## config.mk

```make
export PLATFORM = asap7
export DESIGN_NAME = pmod_button_conditioner
export DESIGN_NICKNAME = d
export VERILOG_FILES = /design/src/rtl/pmod_io_pkg.sv /design/src/rtl/btn_debounce_ch.sv /design/src/rtl/pmod_button_conditioner.sv
export SDC_FILE = /design/constraint.sdc
export NUM_CORES = 1
export LEC_CHECK = 0
export BUFFER_PORTS_ARGS = -buffer_cell BUFx4_ASAP7_75t_R
export CORE_MARGIN = 0.75
export CORE_UTILIZATION = 62
export CORNER = TC
export DETAILED_ROUTE_END_ITERATION = 6
export GPL_ROUTABILITY_DRIVEN = 0
export PLACE_DENSITY_LB_ADDON = 0.15
export SETUP_SLACK_MARGIN = 20.0
export SLEW_MARGIN = 0
export SYNTH_ARGS = -nofsm -noshare
export SYNTH_HDL_FRONTEND = slang
export SYNTH_SLANG_ARGS = --single-unit
export TNS_END_PERCENT = 10
```

## constraint.sdc

```tcl
# times in ps, capacitances in fF
create_clock -name clk -period 420 [get_ports clk]
set_input_delay 42 -clock clk [delete_from_list [all_inputs] [get_ports clk]]
set_output_delay 42 -clock clk [all_outputs]
set_load 2 [all_outputs]
```

## src/rtl/pmod_io_pkg.sv

```systemverilog
// Shared types and constants for the PMOD button input path.
package pmod_io_pkg;

    localparam int unsigned SYNC_STAGES = 2;

    typedef enum logic [1:0] {
        RELEASED     = 2'd0,
        PRESS_WAIT   = 2'd1,
        PRESSED      = 2'd2,
        RELEASE_WAIT = 2'd3
    } btn_state_t;

endpackage

```

## src/rtl/btn_debounce_ch.sv

```systemverilog
// One button channel: 2-flop synchroniser, debounce FSM, press/release pulses.
// Optional auto-repeat of btn_press while held is enabled with `define BTN_REPEAT_EN.
module btn_debounce_ch
    import pmod_io_pkg::*;
#(
    parameter int unsigned DEBOUNCE_CYCLES = 120000,
    parameter int unsigned REPEAT_DELAY    = 6000000,
    parameter int unsigned REPEAT_PERIOD   = 1200000
) (
    input  logic clk,
    input  logic rst_n,
    input  logic pin,
    output logic level,
    output logic press_pulse,
    output logic release_pulse
);

    localparam int unsigned CNT_W = (DEBOUNCE_CYCLES < 2) ? 1 : $clog2(DEBOUNCE_CYCLES);
    localparam logic [CNT_W-1:0] CNT_LAST = CNT_W'(DEBOUNCE_CYCLES - 1);

    if (DEBOUNCE_CYCLES < 2) begin : g_bad_debounce
        $error("btn_debounce_ch: DEBOUNCE_CYCLES must be >= 2");
    end
    if (REPEAT_DELAY < 1 || REPEAT_PERIOD < 1) begin : g_bad_repeat
        $error("btn_debounce_ch: REPEAT_DELAY and REPEAT_PERIOD must be >= 1");
    end

`ifdef BTN_REPEAT_EN
    localparam int unsigned HOLD_MAX = (REPEAT_DELAY > REPEAT_PERIOD) ? REPEAT_DELAY : REPEAT_PERIOD;
    localparam int unsigned HOLD_W   = $clog2(HOLD_MAX + 1);
    localparam logic [HOLD_W-1:0] HOLD_DELAY_LAST  = HOLD_W'(REPEAT_DELAY - 1);
    localparam logic [HOLD_W-1:0] HOLD_PERIOD_LAST = HOLD_W'(REPEAT_PERIOD - 1);

    logic [HOLD_W-1:0] hold_q;
    logic              rep_q;
`endif

    logic [SYNC_STAGES-1:0] sync_q;
    logic                   s;
    btn_state_t             state_q;
    logic [CNT_W-1:0]       cnt_q;

    // Pin is active-low and asynchronous; idle (released) level is 1.
    always_ff @(posedge clk or negedge rst_n) begin
        if (!rst_n) begin
            sync_q <= '1;
        end else begin
            sync_q <= {sync_q[SYNC_STAGES-2:0], pin};
        end
    end

    assign s = ~sync_q[SYNC_STAGES-1];

    always_ff @(posedge clk or negedge rst_n) begin
        if (!rst_n) begin
            state_q       <= RELEASED;
            cnt_q         <= '0;
            level         <= 1'b0;
            press_pulse   <= 1'b0;
            release_pulse <= 1'b0;
`ifdef BTN_REPEAT_EN
            hold_q        <= '0;
            rep_q         <= 1'b0;
`endif
        end else begin
            press_pulse   <= 1'b0;
            release_pulse <= 1'b0;
            case (state_q)
                RELEASED: begin
                    if (s) begin
                        state_q <= PRESS_WAIT;
                        cnt_q   <= CNT_W'(1);
                    end
                end
                PRESS_WAIT: begin
                    if (!s) begin
                        state_q <= RELEASED;
                        cnt_q   <= '0;
                    end else if (cnt_q == CNT_LAST) begin
                        state_q     <= PRESSED;
                        cnt_q       <= '0;
                        level       <= 1'b1;
                        press_pulse <= 1'b1;
`ifdef BTN_REPEAT_EN
                        hold_q      <= '0;
                        rep_q       <= 1'b0;
`endif
                    end else begin
                        cnt_q <= cnt_q + CNT_W'(1);
                    end
                end
                PRESSED: begin
                    if (!s) begin
                        state_q <= RELEASE_WAIT;
                        cnt_q   <= CNT_W'(1);
                    end
`ifdef BTN_REPEAT_EN
                    // First repeat after REPEAT_DELAY, then every REPEAT_PERIOD.
                    else if (hold_q == (rep_q ? HOLD_PERIOD_LAST : HOLD_DELAY_LAST)) begin
                        press_pulse <= 1'b1;
                        hold_q      <= '0;
                        rep_q       <= 1'b1;
                    end else begin
                        hold_q <= hold_q + HOLD_W'(1);
                    end
`endif
                end
                RELEASE_WAIT: begin
                    if (s) begin
                        state_q <= PRESSED;
                        cnt_q   <= '0;
                    end else if (cnt_q == CNT_LAST) begin
                        state_q       <= RELEASED;
                        cnt_q         <= '0;
                        level         <= 1'b0;
                        release_pulse <= 1'b1;
`ifdef BTN_REPEAT_EN
                        hold_q        <= '0;
                        rep_q         <= 1'b0;
`endif
                    end else begin
                        cnt_q <= cnt_q + CNT_W'(1);
                    end
                end
                default: begin
                    state_q <= RELEASED;
                    cnt_q   <= '0;
                end
            endcase
        end
    end

endmodule

```

## src/rtl/pmod_button_conditioner.sv

```systemverilog
// Conditions N_BTN active-low PMOD buttons into clean active-high levels and pulses.
// Define BTN_REPEAT_EN to enable auto-repeat press pulses while a button is held.
module pmod_button_conditioner
    import pmod_io_pkg::*;
#(
    parameter int unsigned N_BTN           = 3,
    parameter int unsigned DEBOUNCE_CYCLES = 120000,
    parameter int unsigned REPEAT_DELAY    = 6000000,
    parameter int unsigned REPEAT_PERIOD   = 1200000
) (
    input  logic             clk,
    input  logic             rst_n,
    input  logic [N_BTN-1:0] pmod,
    output logic [N_BTN-1:0] btn_level,
    output logic [N_BTN-1:0] btn_press,
    output logic [N_BTN-1:0] btn_release
);

    for (genvar i = 0; i < int'(N_BTN); i++) begin : g_ch
        btn_debounce_ch #(
            .DEBOUNCE_CYCLES (DEBOUNCE_CYCLES),
            .REPEAT_DELAY    (REPEAT_DELAY),
            .REPEAT_PERIOD   (REPEAT_PERIOD)
        ) u_ch (
            .clk           (clk),
            .rst_n         (rst_n),
            .pin           (pmod[i]),
            .level         (btn_level[i]),
            .press_pulse   (btn_press[i]),
            .release_pulse (btn_release[i])
        );
    end

endmodule
```

# == Word-level counts from Yosys, hierarchy flattened ==
# Index checks and enable logic that the tools add are counted.
# classes
addsub,3
mul,0
div_mod_pow,0
n_lt_le_gt_ge,0
eq_ne,36
n_shift,0
muxes,69
bitwise_logic,0
n_reduce_logical,15
# ops
op,count
2-to-1 mux 17 bit,15
one-hot mux 17 bit (4 select lines),3
adder 17 x 1 -> 17 bit (second input constant),3
equality test 17 bit (second input constant),3
2-to-1 mux 2 bit,18
2-to-1 mux 1 bit,27
!= test 2 x 1 -> 1 bit (second input constant),12
one-hot mux 2 bit (4 select lines),3
AND reduction 5 bit,3
equality test 2 bit (second input constant),6
!= test 2 bit (second input constant),6
AND reduction 4 bit,3
!= test 3 x 1 -> 1 bit (second input constant),3
!= test 3 bit (second input constant),3
equality test 2 x 1 -> 1 bit (second input constant),3
zero test 2 bit,3
one-hot mux 1 bit (2 select lines),3
AND reduction 2 bit,3
nonzero test 2 bit,3
# word_totals
regBits,72
latchBits,0
ramBits,0
mem_bits_ro,0
in_bits,5
output_inout_bits,9
wordCells,141
memories,0

# == Longest topological paths before layout ==
# Gate-level depths: netlist of the first run.
# logic_depth
depth_word,4
mapped_depth,6
mapped_depth_nobuf,5

# == Hierarchy ==
# Synthesis of the first run repeated with hierarchy kept, for this count alone.
# hier_totals
cells_unflattened,369
area_unflattened_um2,57.299
# modules_own_cells
module,instances,cells_each,area_each_um2,seq_area_each_um2
btn_debounce_ch (g_ch[0].u_ch ...),2,127,19.450,9.098
btn_debounce_ch (g_ch[2].u_ch),1,115,18.400,9.098

# == Least setup slack after synthesis of the first run ==
# No wires, ideal clock.
# synth_path
path_kind,register to register
from,register g_ch[0].u_ch.cnt_q[4]
to,register g_ch[0].u_ch.cnt_q[15]
setup_ps,18.7
t_arrival_ps,285.8
t_required_ps,401.3
path_slack_ps,115.4
path_stages_with_launch,6
n_path_buf,0
synth_period_minus_slack_ps,304.6
cell_sequence,DFFASRHQNx1 OR5x2 AO211x2 OR5x1 XOR2x2 AND2x2
# synth_between
elab_chain_cells,4
word_cells_on_any_way,6
cone_classes,add/sub (1); eq/ne (1); mux (4)
# synth_lines
item,line_no,rtl
from (decl),btn_debounce_ch.sv:41,logic [CNT_W-1:0] cnt_q;
from (signal assigned),btn_debounce_ch.sv:89,cnt_q <= cnt_q + CNT_W'(1);
from (signal assigned),btn_debounce_ch.sv:122,cnt_q <= cnt_q + CNT_W'(1);
adder 17 x 1 -> 17 bit / equality test 17 bit (equally long branches),-,
2-to-1 mux 17 bit *,"btn_debounce_ch.sv:79, btn_debounce_ch.sv:112",
2-to-1 mux 17 bit (on tied branches),"btn_debounce_ch.sv:109, btn_debounce_ch.sv:76",
one-hot mux 17 bit (4 select lines) *,btn_debounce_ch.sv:68,case (state_q)
# Mark *: on every way between the ends. The rest lies on a longest branch, timed or not.
# A chain may end at the register's enable or synchronous reset.

# == Worst setup path in the final report of the first run ==
# layout_path
from,register g_ch[0].u_ch.cnt_q[3]
to,register g_ch[0].u_ch.cnt_q[6]
# Same word-level chain as after synthesis.

==> flow_summary_export.csv, run 1 <==
group,metric,value,unit
layout,drive_gt1_share,22.8,%
yosys,synthCells,346,
yosys,synth_seq_area_share,52.3,%
pwr,peakVddDrop,1.58,mV
sta,final_hold_viol_count,0,
outcome,status,"completed",
placed_design,dpl-instance-area,57.5,um^2
sta,timing.fmax,2880,MHz
die,initial_core_util,64.1,%
critical_path,path_buf_inv,0,
layout,fin_cells,504,
die,io_pins,14,
yosys,synth-seq-cells,72,
critical_path,cpPeakStageDelay,78,ps
sta,finClkSkew,7.17,ps
critical_path,required,479,ps
clock_network,clkSinkCount,72,
global_routing,track_usage,8.95,%
critical_path,slowest_stage,"DFFASRHQNx1",
layout,n_antenna_cell,0,
critical_path,crit_type,"register to register",
layout,n_fill_cell,413,
clock_network,clock_latency,66,ps
yosys,yosys_warnings,1,
global_routing,grt_pass1_wl,1320,um
detailed_routing,drc,0,
placed_design,pre_cts_slack,82.4,ps
clock_network,post_cts_resized,0,
worst_hold_path,hp-class,"input port to asynchronous set/reset pin",
clock_network,cts_tree,"built",
layout,finalInstanceArea,59.3,um^2
detailed_routing,dr.pass1.iters,4,
sta,worstMarginPinSlew,180,ps
clock_network,cts_setup_buffers,0,
clock_network,cts_root_buf,"BUFx2",
detailed_routing,ant_nets,0,
detailed_routing,wire_per_inst,1.50,um
layout,final_net_count,438,
critical_path,r2r_slack,73,ps
clock_network,cts_buffer_depth,2,
sta,setup_slack,73.3,ps
yosys,ys_types,28,
detailed_routing,drt-vias-per-instance,6.77,
clock_network,cts_buffers,9,
sta,setup_viol,0,
placed_design,io_buffers,13,
critical_path,critPathArrivalTime,405,ps
sta,rsz0062_at_grt,"no",
critical_path,r2r-end,"g_ch[0].u_ch.cnt_q[6]$_DFFE_PN0P_",
pwr,powerDensity,4570,nW/um^2
die,rows,33,
placed_design,dp_hpwl,520,um
die,dieArea,114,um^2
die,die_h,10.7,um
sta,min_period,347,ps
pwr,p_leak,0.0395,uW
critical_path,worst_r2r_path_depth,5,
critical_path,worstReg2RegStart,"g_ch[0].u_ch.cnt_q[3]$_DFFE_PN0P_",
global_routing,grt_pass1_vias,3098,
yosys,synth_area,52.2,um^2
clock_network,htreeDepth,3,
sta,slew_viol_final,0,
detailed_routing,drt-total-wl,758,um
critical_path,cp_cell_sequence,"OR4x1, OR5x1, OR4x2, AO21x1, OA211x2",
flow_run,drv_cap,0,
global_routing,grt_max_degree,73,
critical_path,crit_family,"simple AND/OR/NAND/NOR gates",
detailed_routing,via_count,3411,
critical_path,cp_max_fo,16,
yosys,synth_area_per_cell,0.151,um^2
die,coreArea,81.3,um^2
sta,slew_headroom,43.7,%
placed_design,dp_cells,482,
layout,area_delta_synth_final,13.7,%
clock_network,cts.clk_slew.worst_paths,38,ps
sta,finalSetupTns,0,ps
detailed_routing,first_iter_violations,115,
critical_path,crit_path_end_kind,"register",
sta,finalCritPeriodShare,82.5,%
critical_path,worstSetupStartpointType,"register",
global_routing,grt-ovfl-total,0,
die,die_w,10.7,um
## cell type report
cell class	instances	area, um^2	share of cell area (%)
clock buffer	10	0.860	1.45
clock inverter	6	0.510	0.861
inverter	43	1.88	3.17
multi-input combinational	216	21.9	36.9
sequential	72	27.3	46.0
tap	66	1.92	3.25
tie	72	3.15	5.31
timing repair buffer	19	1.76	2.98
## state kept, by name, summed over array words and instances (netlist names)
| name | count |
|---|---|
| g_ch.u_ch.sync_q | 6 |
| g_ch.u_ch.state_q | 6 |
| g_ch.u_ch.release_pulse | 3 |
| g_ch.u_ch.press_pulse | 3 |
| g_ch.u_ch.level | 3 |
| g_ch.u_ch.cnt_q | 51 |
## cell usage in the layout, fill, tap and decap left out, types with 16 or more instances in the layout
master       count
AND3x1          33
NAND2x1         17
TIEHIx1         72
OR3x1           20
INVx1           43
AO21x1          28
DFFASRHQNx1     72
OR4x1           16
AND2x2          18
## stage by stage
stage,hold WS [ps],power [uW],utilization (%)
final,0.865,271,72.9
after global routing,2.60,281,72.9
after global placement,47.4,159,70.7
after CTS,6.18,272,72.9
after detailed placement,47.7,159,70.7
after floorplan,15.3,153,-
## synthesized netlist by cell type
library cell | instances | share of area [%]
DFFASRHQNx1 | 72 | 52
INVx1 | 43 | 3.6
AND3x1 | 33 | 5.5
AO21x1 | 28 | 4.7
OR3x1 | 20 | 3.4
AND2x2 | 18 | 3.0
NAND2x1 | 17 | 2.9
OR4x1 | 16 | 3.1
OAI21x1 | 15 | 3.4
BUFx2 | 13 | 1.8
OR2x2 | 13 | 2.2
XOR2x2 | 11 | 3.4
OR5x1 | 9 | 2.0
OA211x2 | 7 | 1.6
NOR2x1 | 6 | 1.0
OA21x2 | 6 | 1.2
XNOR2x2 | 4 | 1.2
AND4x1 | 3 | 0.59
AO211x2 | 2 | 0.89
AO32x1 | 2 | 0.45
AND5x1 | 1 | 0.22
AOI21x1 | 1 | 0.22
BUFx3 | 1 | 0.17
OA31x2 | 1 | 0.42
OR2x4 | 1 | 0.22
OR4x2 | 1 | 0.22
OR5x2 | 1 | 0.25
TIEHIx1 | 1 | 0.084
## report_power, final
part	internal [uW]	switching [uW]	leakage (uW)
Sequential	123	5.21	0.0106
Clock	38.5	76.4	0.00151
Combinational	9.95	17.9	0.0274
## routing by layer
metal / share of wire (%) / vias up / GRT usage (%) / wire length [um]
M1: - / 1287 / - / -
M7: 0 / - / 0 / 0
M4: 8.2 / 23 / 2.82 / 62
M6: 0 / 0 / 0 / 0
M2: 39 / 1931 / 21.1 / 292
M3: 51 / 170 / 17.8 / 387
M5: 2.0 / 0 / 2.48 / 15
## cell families (layout without fill, tap and decap cells)
logic type | Yosys count | after routing | synth area share (%)
AO/OA/AOI/OAI | 62 | 62 | 12.8
XOR/XNOR | 15 | 15 | 4.61
buffers and inverters | 57 | 78 | 5.59
flip-flops | 72 | 72 | 52.3
other | 1 | 72 | 0.0839
AND/OR/NAND/NOR | 139 | 139 | 24.6
## what timing repair did
action	4_1_cts	5_1_grt
hold buffers	6	0
setup endpoints to repair	0	0
hold endpoints to repair	3	0
## how the worst max path moves through the flow
stage | from | end | slack (ps) | cells after the start
4_1_cts | g_ch[0].u_ch.cnt_q[3]$_DFFE_PN0P_ | g_ch[0].u_ch.cnt_q[6]$_DFFE_PN0P_ | 75 | 5
5_1_grt | g_ch[0].u_ch.cnt_q[3]$_DFFE_PN0P_ | g_ch[0].u_ch.cnt_q[6]$_DFFE_PN0P_ | 63 | 5
3_3_place_gp | g_ch[0].u_ch.cnt_q[4]$_DFFE_PN0P_ | g_ch[0].u_ch.cnt_q[6]$_DFFE_PN0P_ | 84 | 5
2_1_floorplan | g_ch[0].u_ch.cnt_q[4]$_DFFE_PN0P_ | g_ch[0].u_ch.cnt_q[15]$_DFFE_PN0P_ | 115 | 5
6_report | g_ch[0].u_ch.cnt_q[3]$_DFFE_PN0P_ | g_ch[0].u_ch.cnt_q[6]$_DFFE_PN0P_ | 73 | 5
3_5_place_dp | g_ch[0].u_ch.cnt_q[4]$_DFFE_PN0P_ | g_ch[0].u_ch.cnt_q[6]$_DFFE_PN0P_ | 82 | 5
## worst register-to-register path, stage delays in order, from the launching register on
cell and delay, ps:
DFFASRHQNx1 78, OR4x1 46, OR5x1 51, OR4x2 46
AO21x1 55, OA211x2 64
Note: power is estimated with default switching activity, not from simulation.
==> run 2: changes to the inputs <==
--- a/config.mk
+++ b/config.mk
@@ -5,6 +5,7 @@
 export SDC_FILE = /design/constraint.sdc
 export NUM_CORES = 1
 export LEC_CHECK = 0
+export ABC_AREA = 1
 export BUFFER_PORTS_ARGS = -buffer_cell BUFx4_ASAP7_75t_R
 export CORE_MARGIN = 0.75
 export CORE_UTILIZATION = 62
==> constraint.sdc (replaced) <==
# times in ps, capacitances in fF
create_clock -name clk -period 340 [get_ports clk]
set_input_delay 34 -clock clk [delete_from_list [all_inputs] [get_ports clk]]
set_output_delay 34 -clock clk [all_outputs]
set_load 2 [all_outputs]
==> flow_summary_export.csv, run 2 <==
group,metric,value,unit
outcome,status,"completed",
layout,n_antenna_cell,0,
sta,worstMarginPinSlew,132,ps
pwr,peakVddDrop,3.92,mV
sta,finalCritPeriodShare,87.8,%
die,die_h,11.5,um
critical_path,crit_path_start,"g_ch[0].u_ch.cnt_q[0]$_DFFE_PN0P_",
yosys,synth_seq_area_share,43.6,%
critical_path,cp_max_fo,6,
yosys,yosysMostFrequentCell,"DFFASRHQNx1",
clock_network,cts.clk_slew.worst_paths,37,ps
layout,largest_reg_flops,51,
die,initial_core_util,64.5,%
die,coreArea,97.1,um^2
detailed_routing,drt-total-wl,930,um
placed_design,pre_cts_slack,45.3,ps
yosys,yosys-top-cells-count,"DFFASRHQNx1, INVx1, NOR2x1, NAND2x1, AND3x1",
layout,fin_cells,628,
layout,regMostFlops,"g_ch.u_ch.cnt_q",
yosys,synthArstFlopShare,100,%
critical_path,crit_path_end_kind,"register",
yosys,synth_top_area_share,43.6,%
critical_path,critPathArrivalTime,345,ps
critical_path,worst_r2r_path_depth,8,
global_routing,grt-ovfl-total,0,
critical_path,crit_type,"register to register",
yosys,ys_types,29,
sta,setup_slack,41.4,ps
die,dieArea,133,um^2
yosys,yosys_warnings,1,
layout,final_net_count,556,
detailed_routing,via_count,3876,
global_routing,grt_max_degree,54,
sta,slew_headroom,58.9,%
critical_path,required,386,ps
sta,slew_viol_final,0,
placed_design,dp_hpwl,713,um
detailed_routing,drt-vias-per-instance,6.17,
layout,n_fill_cell,477,
clock_network,cts_tree,"built",
sta,finalSetupTns,0,ps
sta,final_hold_viol_count,0,
clock_network,post_cts_resized,0,
sta,rsz0062_at_grt,"no",
yosys,synth_area,62.6,um^2
yosys,synth_area_per_cell,0.138,um^2
detailed_routing,wire_per_inst,1.48,um
placed_design,dpl-instance-area,68.7,um^2
pwr,p_leak,0.0477,uW
detailed_routing,first_iter_violations,53,
critical_path,worstReg2RegStart,"g_ch[0].u_ch.cnt_q[0]$_DFFE_PN0P_",
yosys,synthCells,454,
detailed_routing,ant_nets,0,
yosys,synth.area.top_cells,"DFFASRHQNx1, NOR2x1, NAND2x1",
clock_network,clock_latency,64,ps
placed_design,io_buffers,13,
sta,min_period,299,ps
flow_run,drv_cap,0,
sta,setup_viol,0,
layout,area_delta_synth_final,13.4,%
sta,finClkSkew,6.63,ps
detailed_routing,drc,0,
die,io_pins,14,
pwr,powerDensity,8170,nW/um^2
yosys,synth_flop_cell,"DFFASRHQNx1",
layout,finalInstanceArea,71.0,um^2
global_routing,track_usage,9.21,%
sta,timing.fmax,3350,MHz
yosys,synth_top_area_cell,"DFFASRHQNx1",
yosys,synth-seq-cells,72,
layout,drive_gt1_share,18.5,%
placed_design,dp_cells,603,
clock_network,htreeDepth,3,
clock_network,cts_root_buf,"BUFx2",
die,rows,36,
die,die_w,11.5,um
global_routing,grt_pass1_wl,1650,um
clock_network,clkSinkCount,72,
clock_network,cts_buffers,9,
layout,multi_input_area,31.1,um^2
global_routing,grt_pass1_vias,3813,
critical_path,r2r_slack,41,ps
worst_hold_path,hp-class,"input port to asynchronous set/reset pin",
layout,final_cell_mix,"DFFASRHQNx1, TIEHIx1, INVx1",
layout,reg_top3,"g_ch.u_ch.cnt_q x51, g_ch.u_ch.state_q x6, g_ch.u_ch.sync_q x6",
detailed_routing,dr.pass1.iters,4,
critical_path,worstSetupStartpointType,"register",
layout,seqCellArea,27.3,um^2
clock_network,cts_buffer_depth,2,
-- run 2: cell count changes in the layout (fill, tap and decap cells not counted), sizes merged, moves of 11 or more --
cell,previous run,this run
OR4,17,1
BUF,29,40
AOI21,1,14
OR3,20,4
OR2,14,3
NAND2,17,57
NOR2,6,68
INV,49,76
NAND3,0,11
-- run 2: cell type report --
type | count | area share [%]
Multi-Input combinational cell | 296 | 43.8
Inverter | 73 | 4.58
Clock buffer | 13 | 1.99
Tie cell | 72 | 4.44
Tap cell | 72 | 2.96
Sequential cell | 72 | 38.4
Clock inverter | 3 | 0.349
Timing Repair Buffer | 27 | 3.41
-- run 2: worst paths after layout --
path | endpoint
setup / recovery | g_ch[0].u_ch.cnt_q[12]$_DFFE_PN0P_
hold / removal | g_ch[2].u_ch.state_q[1]$_DFFE_PN0P_
setup reg to reg | g_ch[0].u_ch.cnt_q[12]$_DFFE_PN0P_
hold reg to reg | g_ch[0].u_ch.sync_q[1]$_DFF_PN1_
max in group asynchronous | g_ch[0].u_ch.cnt_q[8]$_DFFE_PN0P_
min in group clk | g_ch[1].u_ch.sync_q[0]$_DFF_PN1_
-- run 2: critical path, cell delays in order, from the launching register on --
cell,delay [ps]
DFFASRHQNx1,85
NOR2x2,26
NAND2x2,27
NOR2x1,31
NAND2x2,31
NOR2x1,20
NAND2x1,26
OAI21x1,19
NOR2x2,13
-- run 2: what timing repair did --
| action | in CTS | in global routing |
|---|---|---|
| hold buffers | 7 | 2 |
| endpoints found under the hold margin | 48 | 2 |
| setup buffers | 0 | 0 |
-- run 2: cells by family (layout without fill, tap and decap cells) --
kind of cell              Yosys count  in the layout  synth area share, %
AOI/OAI and AO/OA                  63             63                 10.9
xor gates and xnor gates           20             20                 5.12
buffers and inverters              85            116                 6.64
DFF                                72             72                 43.6
other                               1             72               0.0699
and+or+nand+nor                   213            213                 33.7
-- run 2: layer usage --
metal	global-route usage, %	routed length (um)	up-vias
M7	0	0	-
M6	0	0	0
M2	20.5	345	2148
M4	1.61	65	19
M1	-	-	1542
M3	20.1	502	167
M5	2.59	16	0
-- run 2: report_power, final --
group          internal (uW)  switching [uW]
Sequential               187            35.1
Combinational           65.5             128
Clock                   74.6            89.1
Total                    328             252
-- run 2: metrics by stage --
stage	power [uW]	utilization, %	hold slack (ps)
after floorplan	396	-	7.33
after global placement	417	70.7	46.6
after detailed placement	421	70.7	46.6
after CTS	583	73.0	1.91
after global routing	604	73.1	0.800
final	580	73.1	3.35
==> run 3: changes to the inputs <==
==> constraint.sdc (replaced) <==
# times in ps, capacitances in fF
create_clock -name clk -period 331 [get_ports clk]
set_input_delay 33.1 -clock clk [delete_from_list [all_inputs] [get_ports clk]]
set_output_delay 33.1 -clock clk [all_outputs]
set_load 2 [all_outputs]
==> flow_summary_export.csv, run 3 (synthesis gave the netlist of run 2 again) <==
group,metric,value,unit
clock_network,clock_latency,65,ps
clock_network,cts_buffers,9,
outcome,status,"completed",
clock_network,cts_setup_buffers,0,
critical_path,cp_cell_sequence,"NOR2x2, AND2x2, NAND3x1, INVx2, AOI21x1, NOR2x2, NOR3x1",
global_routing,gr-usage-m4,2.08,%
placed_design,dp_hpwl,702,um
clock_network,cts_tree,"built",
die,rows,36,
clock_network,cts.clk_slew.worst_paths,35,ps
sta,min_period,299,ps
clock_network,clkSinkCount,72,
layout,regMostFlops,"g_ch.u_ch.cnt_q",
global_routing,track_usage,9.19,%
die,initial_core_util,64.5,%
layout,reg_top3,"g_ch.u_ch.cnt_q x51, g_ch.u_ch.state_q x6, g_ch.u_ch.sync_q x6",
worst_hold_path,hp-class,"input port to register",
sta,rsz0062_at_grt,"no",
detailed_routing,m4_length,71,um
critical_path,crit_top_cell,"NOR2x2",
sta,setup_viol,0,
die,io_pins,14,
sta,slew_viol_final,0,
sta,slew_headroom,59.9,%
detailed_routing,dr.pass1.iters,4,
critical_path,cpPeakStageDelay,84,ps
detailed_routing,first_iter_violations,54,
detailed_routing,wire_per_inst,1.47,um
detailed_routing,dr_wl_m3,487,um
sta,final_hold_viol_count,0,
critical_path,crit_path_end_kind,"register",
critical_path,required,374,ps
clock_network,htreeDepth,3,
layout,largest_reg_flops,51,
layout,fin_cells,632,
critical_path,crit_type,"register to register",
clock_network,cts_root_buf,"BUFx2",
die,die_w,11.5,um
global_routing,grtUsagem3,18.8,%
placed_design,io_buffers,13,
detailed_routing,m2Wirelength,356,um
global_routing,grt_pass1_vias,3699,
critical_path,slowest_stage,"DFFASRHQNx1",
sta,finalCritPeriodShare,90.3,%
die,die_h,11.5,um
pwr,powerDensity,8250,nW/um^2
sta,worstMarginPinSlew,128,ps
global_routing,grt_pass1_wl,1640,um
global_routing,grt_busiest_layer,"M2",
clock_network,holdBufCountCts,8,
sta,finClkSkew,7.06,ps
global_routing,grtUsagem2,21.9,%
clock_network,cts_buffer_depth,2,
global_routing,grt-ovfl-total,0,
pwr,peakVddDrop,4.39,mV
critical_path,critPathArrivalTime,342,ps
critical_path,worstSetupStartpointType,"register",
detailed_routing,via_count,3885,
placed_design,dp_cells,605,
layout,area_delta_synth_final,13.7,%
detailed_routing,drc,0,
sta,hold_ws,6.68,ps
critical_path,cp_max_fo,10,
sta,finalSetupTns,0,ps
detailed_routing,ant_nets,0,
layout,n_fill_cell,519,
die,coreArea,97.1,um^2
detailed_routing,drt-vias-per-instance,6.15,
detailed_routing,drt-total-wl,931,um
sta,timing.fmax,3340,MHz
layout,final_cell_mix,"DFFASRHQNx1, TIEHIx1, INVx1",
pwr,p_leak,0.0480,uW
flow_run,drv_cap,0,
clock_network,post_cts_resized,0,
die,dieArea,133,um^2
layout,final_net_count,560,
global_routing,grt_max_degree,50,
layout,drive_gt1_share,19.1,%
layout,n_antenna_cell,0,
run 3: cell types whose count changed in the layout (fill, tap and decap cells not counted):
cell,change
BUFx3,+2
BUFx10,-1
INVx4,-1
INVx3,+2
BUFx2,+2
run 3: power breakdown:
part | switching (uW) | internal (uW) | leakage, uW
clock network | 92.4 | 65.1 | 0.00173
logic | 133 | 67.7 | 0.0356
registers | 36.4 | 193 | 0.0107
run 3: path summary, 6_finish.rpt:
check / startpoint / to / slack [ps] / depth (start not counted)
min reg2reg: g_ch[0].u_ch.sync_q[0]$_DFF_PN1_ / g_ch[0].u_ch.sync_q[1]$_DFF_PN1_ / 45 / 1
max in group asynchronous: rst_n / g_ch[0].u_ch.cnt_q[4]$_DFFE_PN0P_ / 221 / 4
min: pmod[1] / g_ch[1].u_ch.sync_q[0]$_DFF_PN1_ / 7 / 3
min in group asynchronous: rst_n / g_ch[1].u_ch.cnt_q[5]$_DFFE_PN0P_ / 14 / 3
max reg2reg: g_ch[1].u_ch.cnt_q[0]$_DFFE_PN0P_ / g_ch[1].u_ch.cnt_q[10]$_DFFE_PN0P_ / 32 / 7
max: g_ch[1].u_ch.cnt_q[0]$_DFFE_PN0P_ / g_ch[1].u_ch.cnt_q[10]$_DFFE_PN0P_ / 32 / 7
run 3: cell type report:
type	count	area, um^2	share of cell area, %
Inverter	73	3.25	4.57
Clock buffer	12	1.21	1.70
Tap cell	72	2.10	2.95
Sequential cell	72	27.3	38.4
Clock inverter	4	0.306	0.430
Tie cell	72	3.15	4.43
Timing Repair Buffer	31	2.74	3.85
Multi-Input combinational cell	296	31.1	43.7
run 3: layer usage:
layer | part of all wire, % | up-vias
M1 | - | 1550
M2 | 38 | 2149
M3 | 52 | 167
M4 | 7.6 | 19
M5 | 1.8 | 0
M6 | 0 | 0
M7 | 0 | -
run 3: critical path: cells and delay by family, from the launching register on:
| family | cells | cell delay, ps |
|---|---|---|
| AO/OA/AOI/OAI | 1 | 36 |
| buffers and inverters | 1 | 14 |
| flip-flops | 1 | 84 |
| AND/OR/NAND/NOR | 5 | 140 |
run 3: per-stage QoR:
step / cell area (um^2) / power [uW] / setup slack (ps) / util (%)
4_1_cts: 70.9 / 588 / 32.7 / 73.1
2_1_floorplan: 65.7 / 407 / 54.8 / -
6_report: 71.2 / 587 / 32.0 / 73.3
3_3_place_gp: 68.8 / 429 / 42.4 / 70.9
3_5_place_dp: 68.8 / 433 / 35.2 / 70.9
5_1_grt: 71.2 / 611 / 21.5 / 73.3
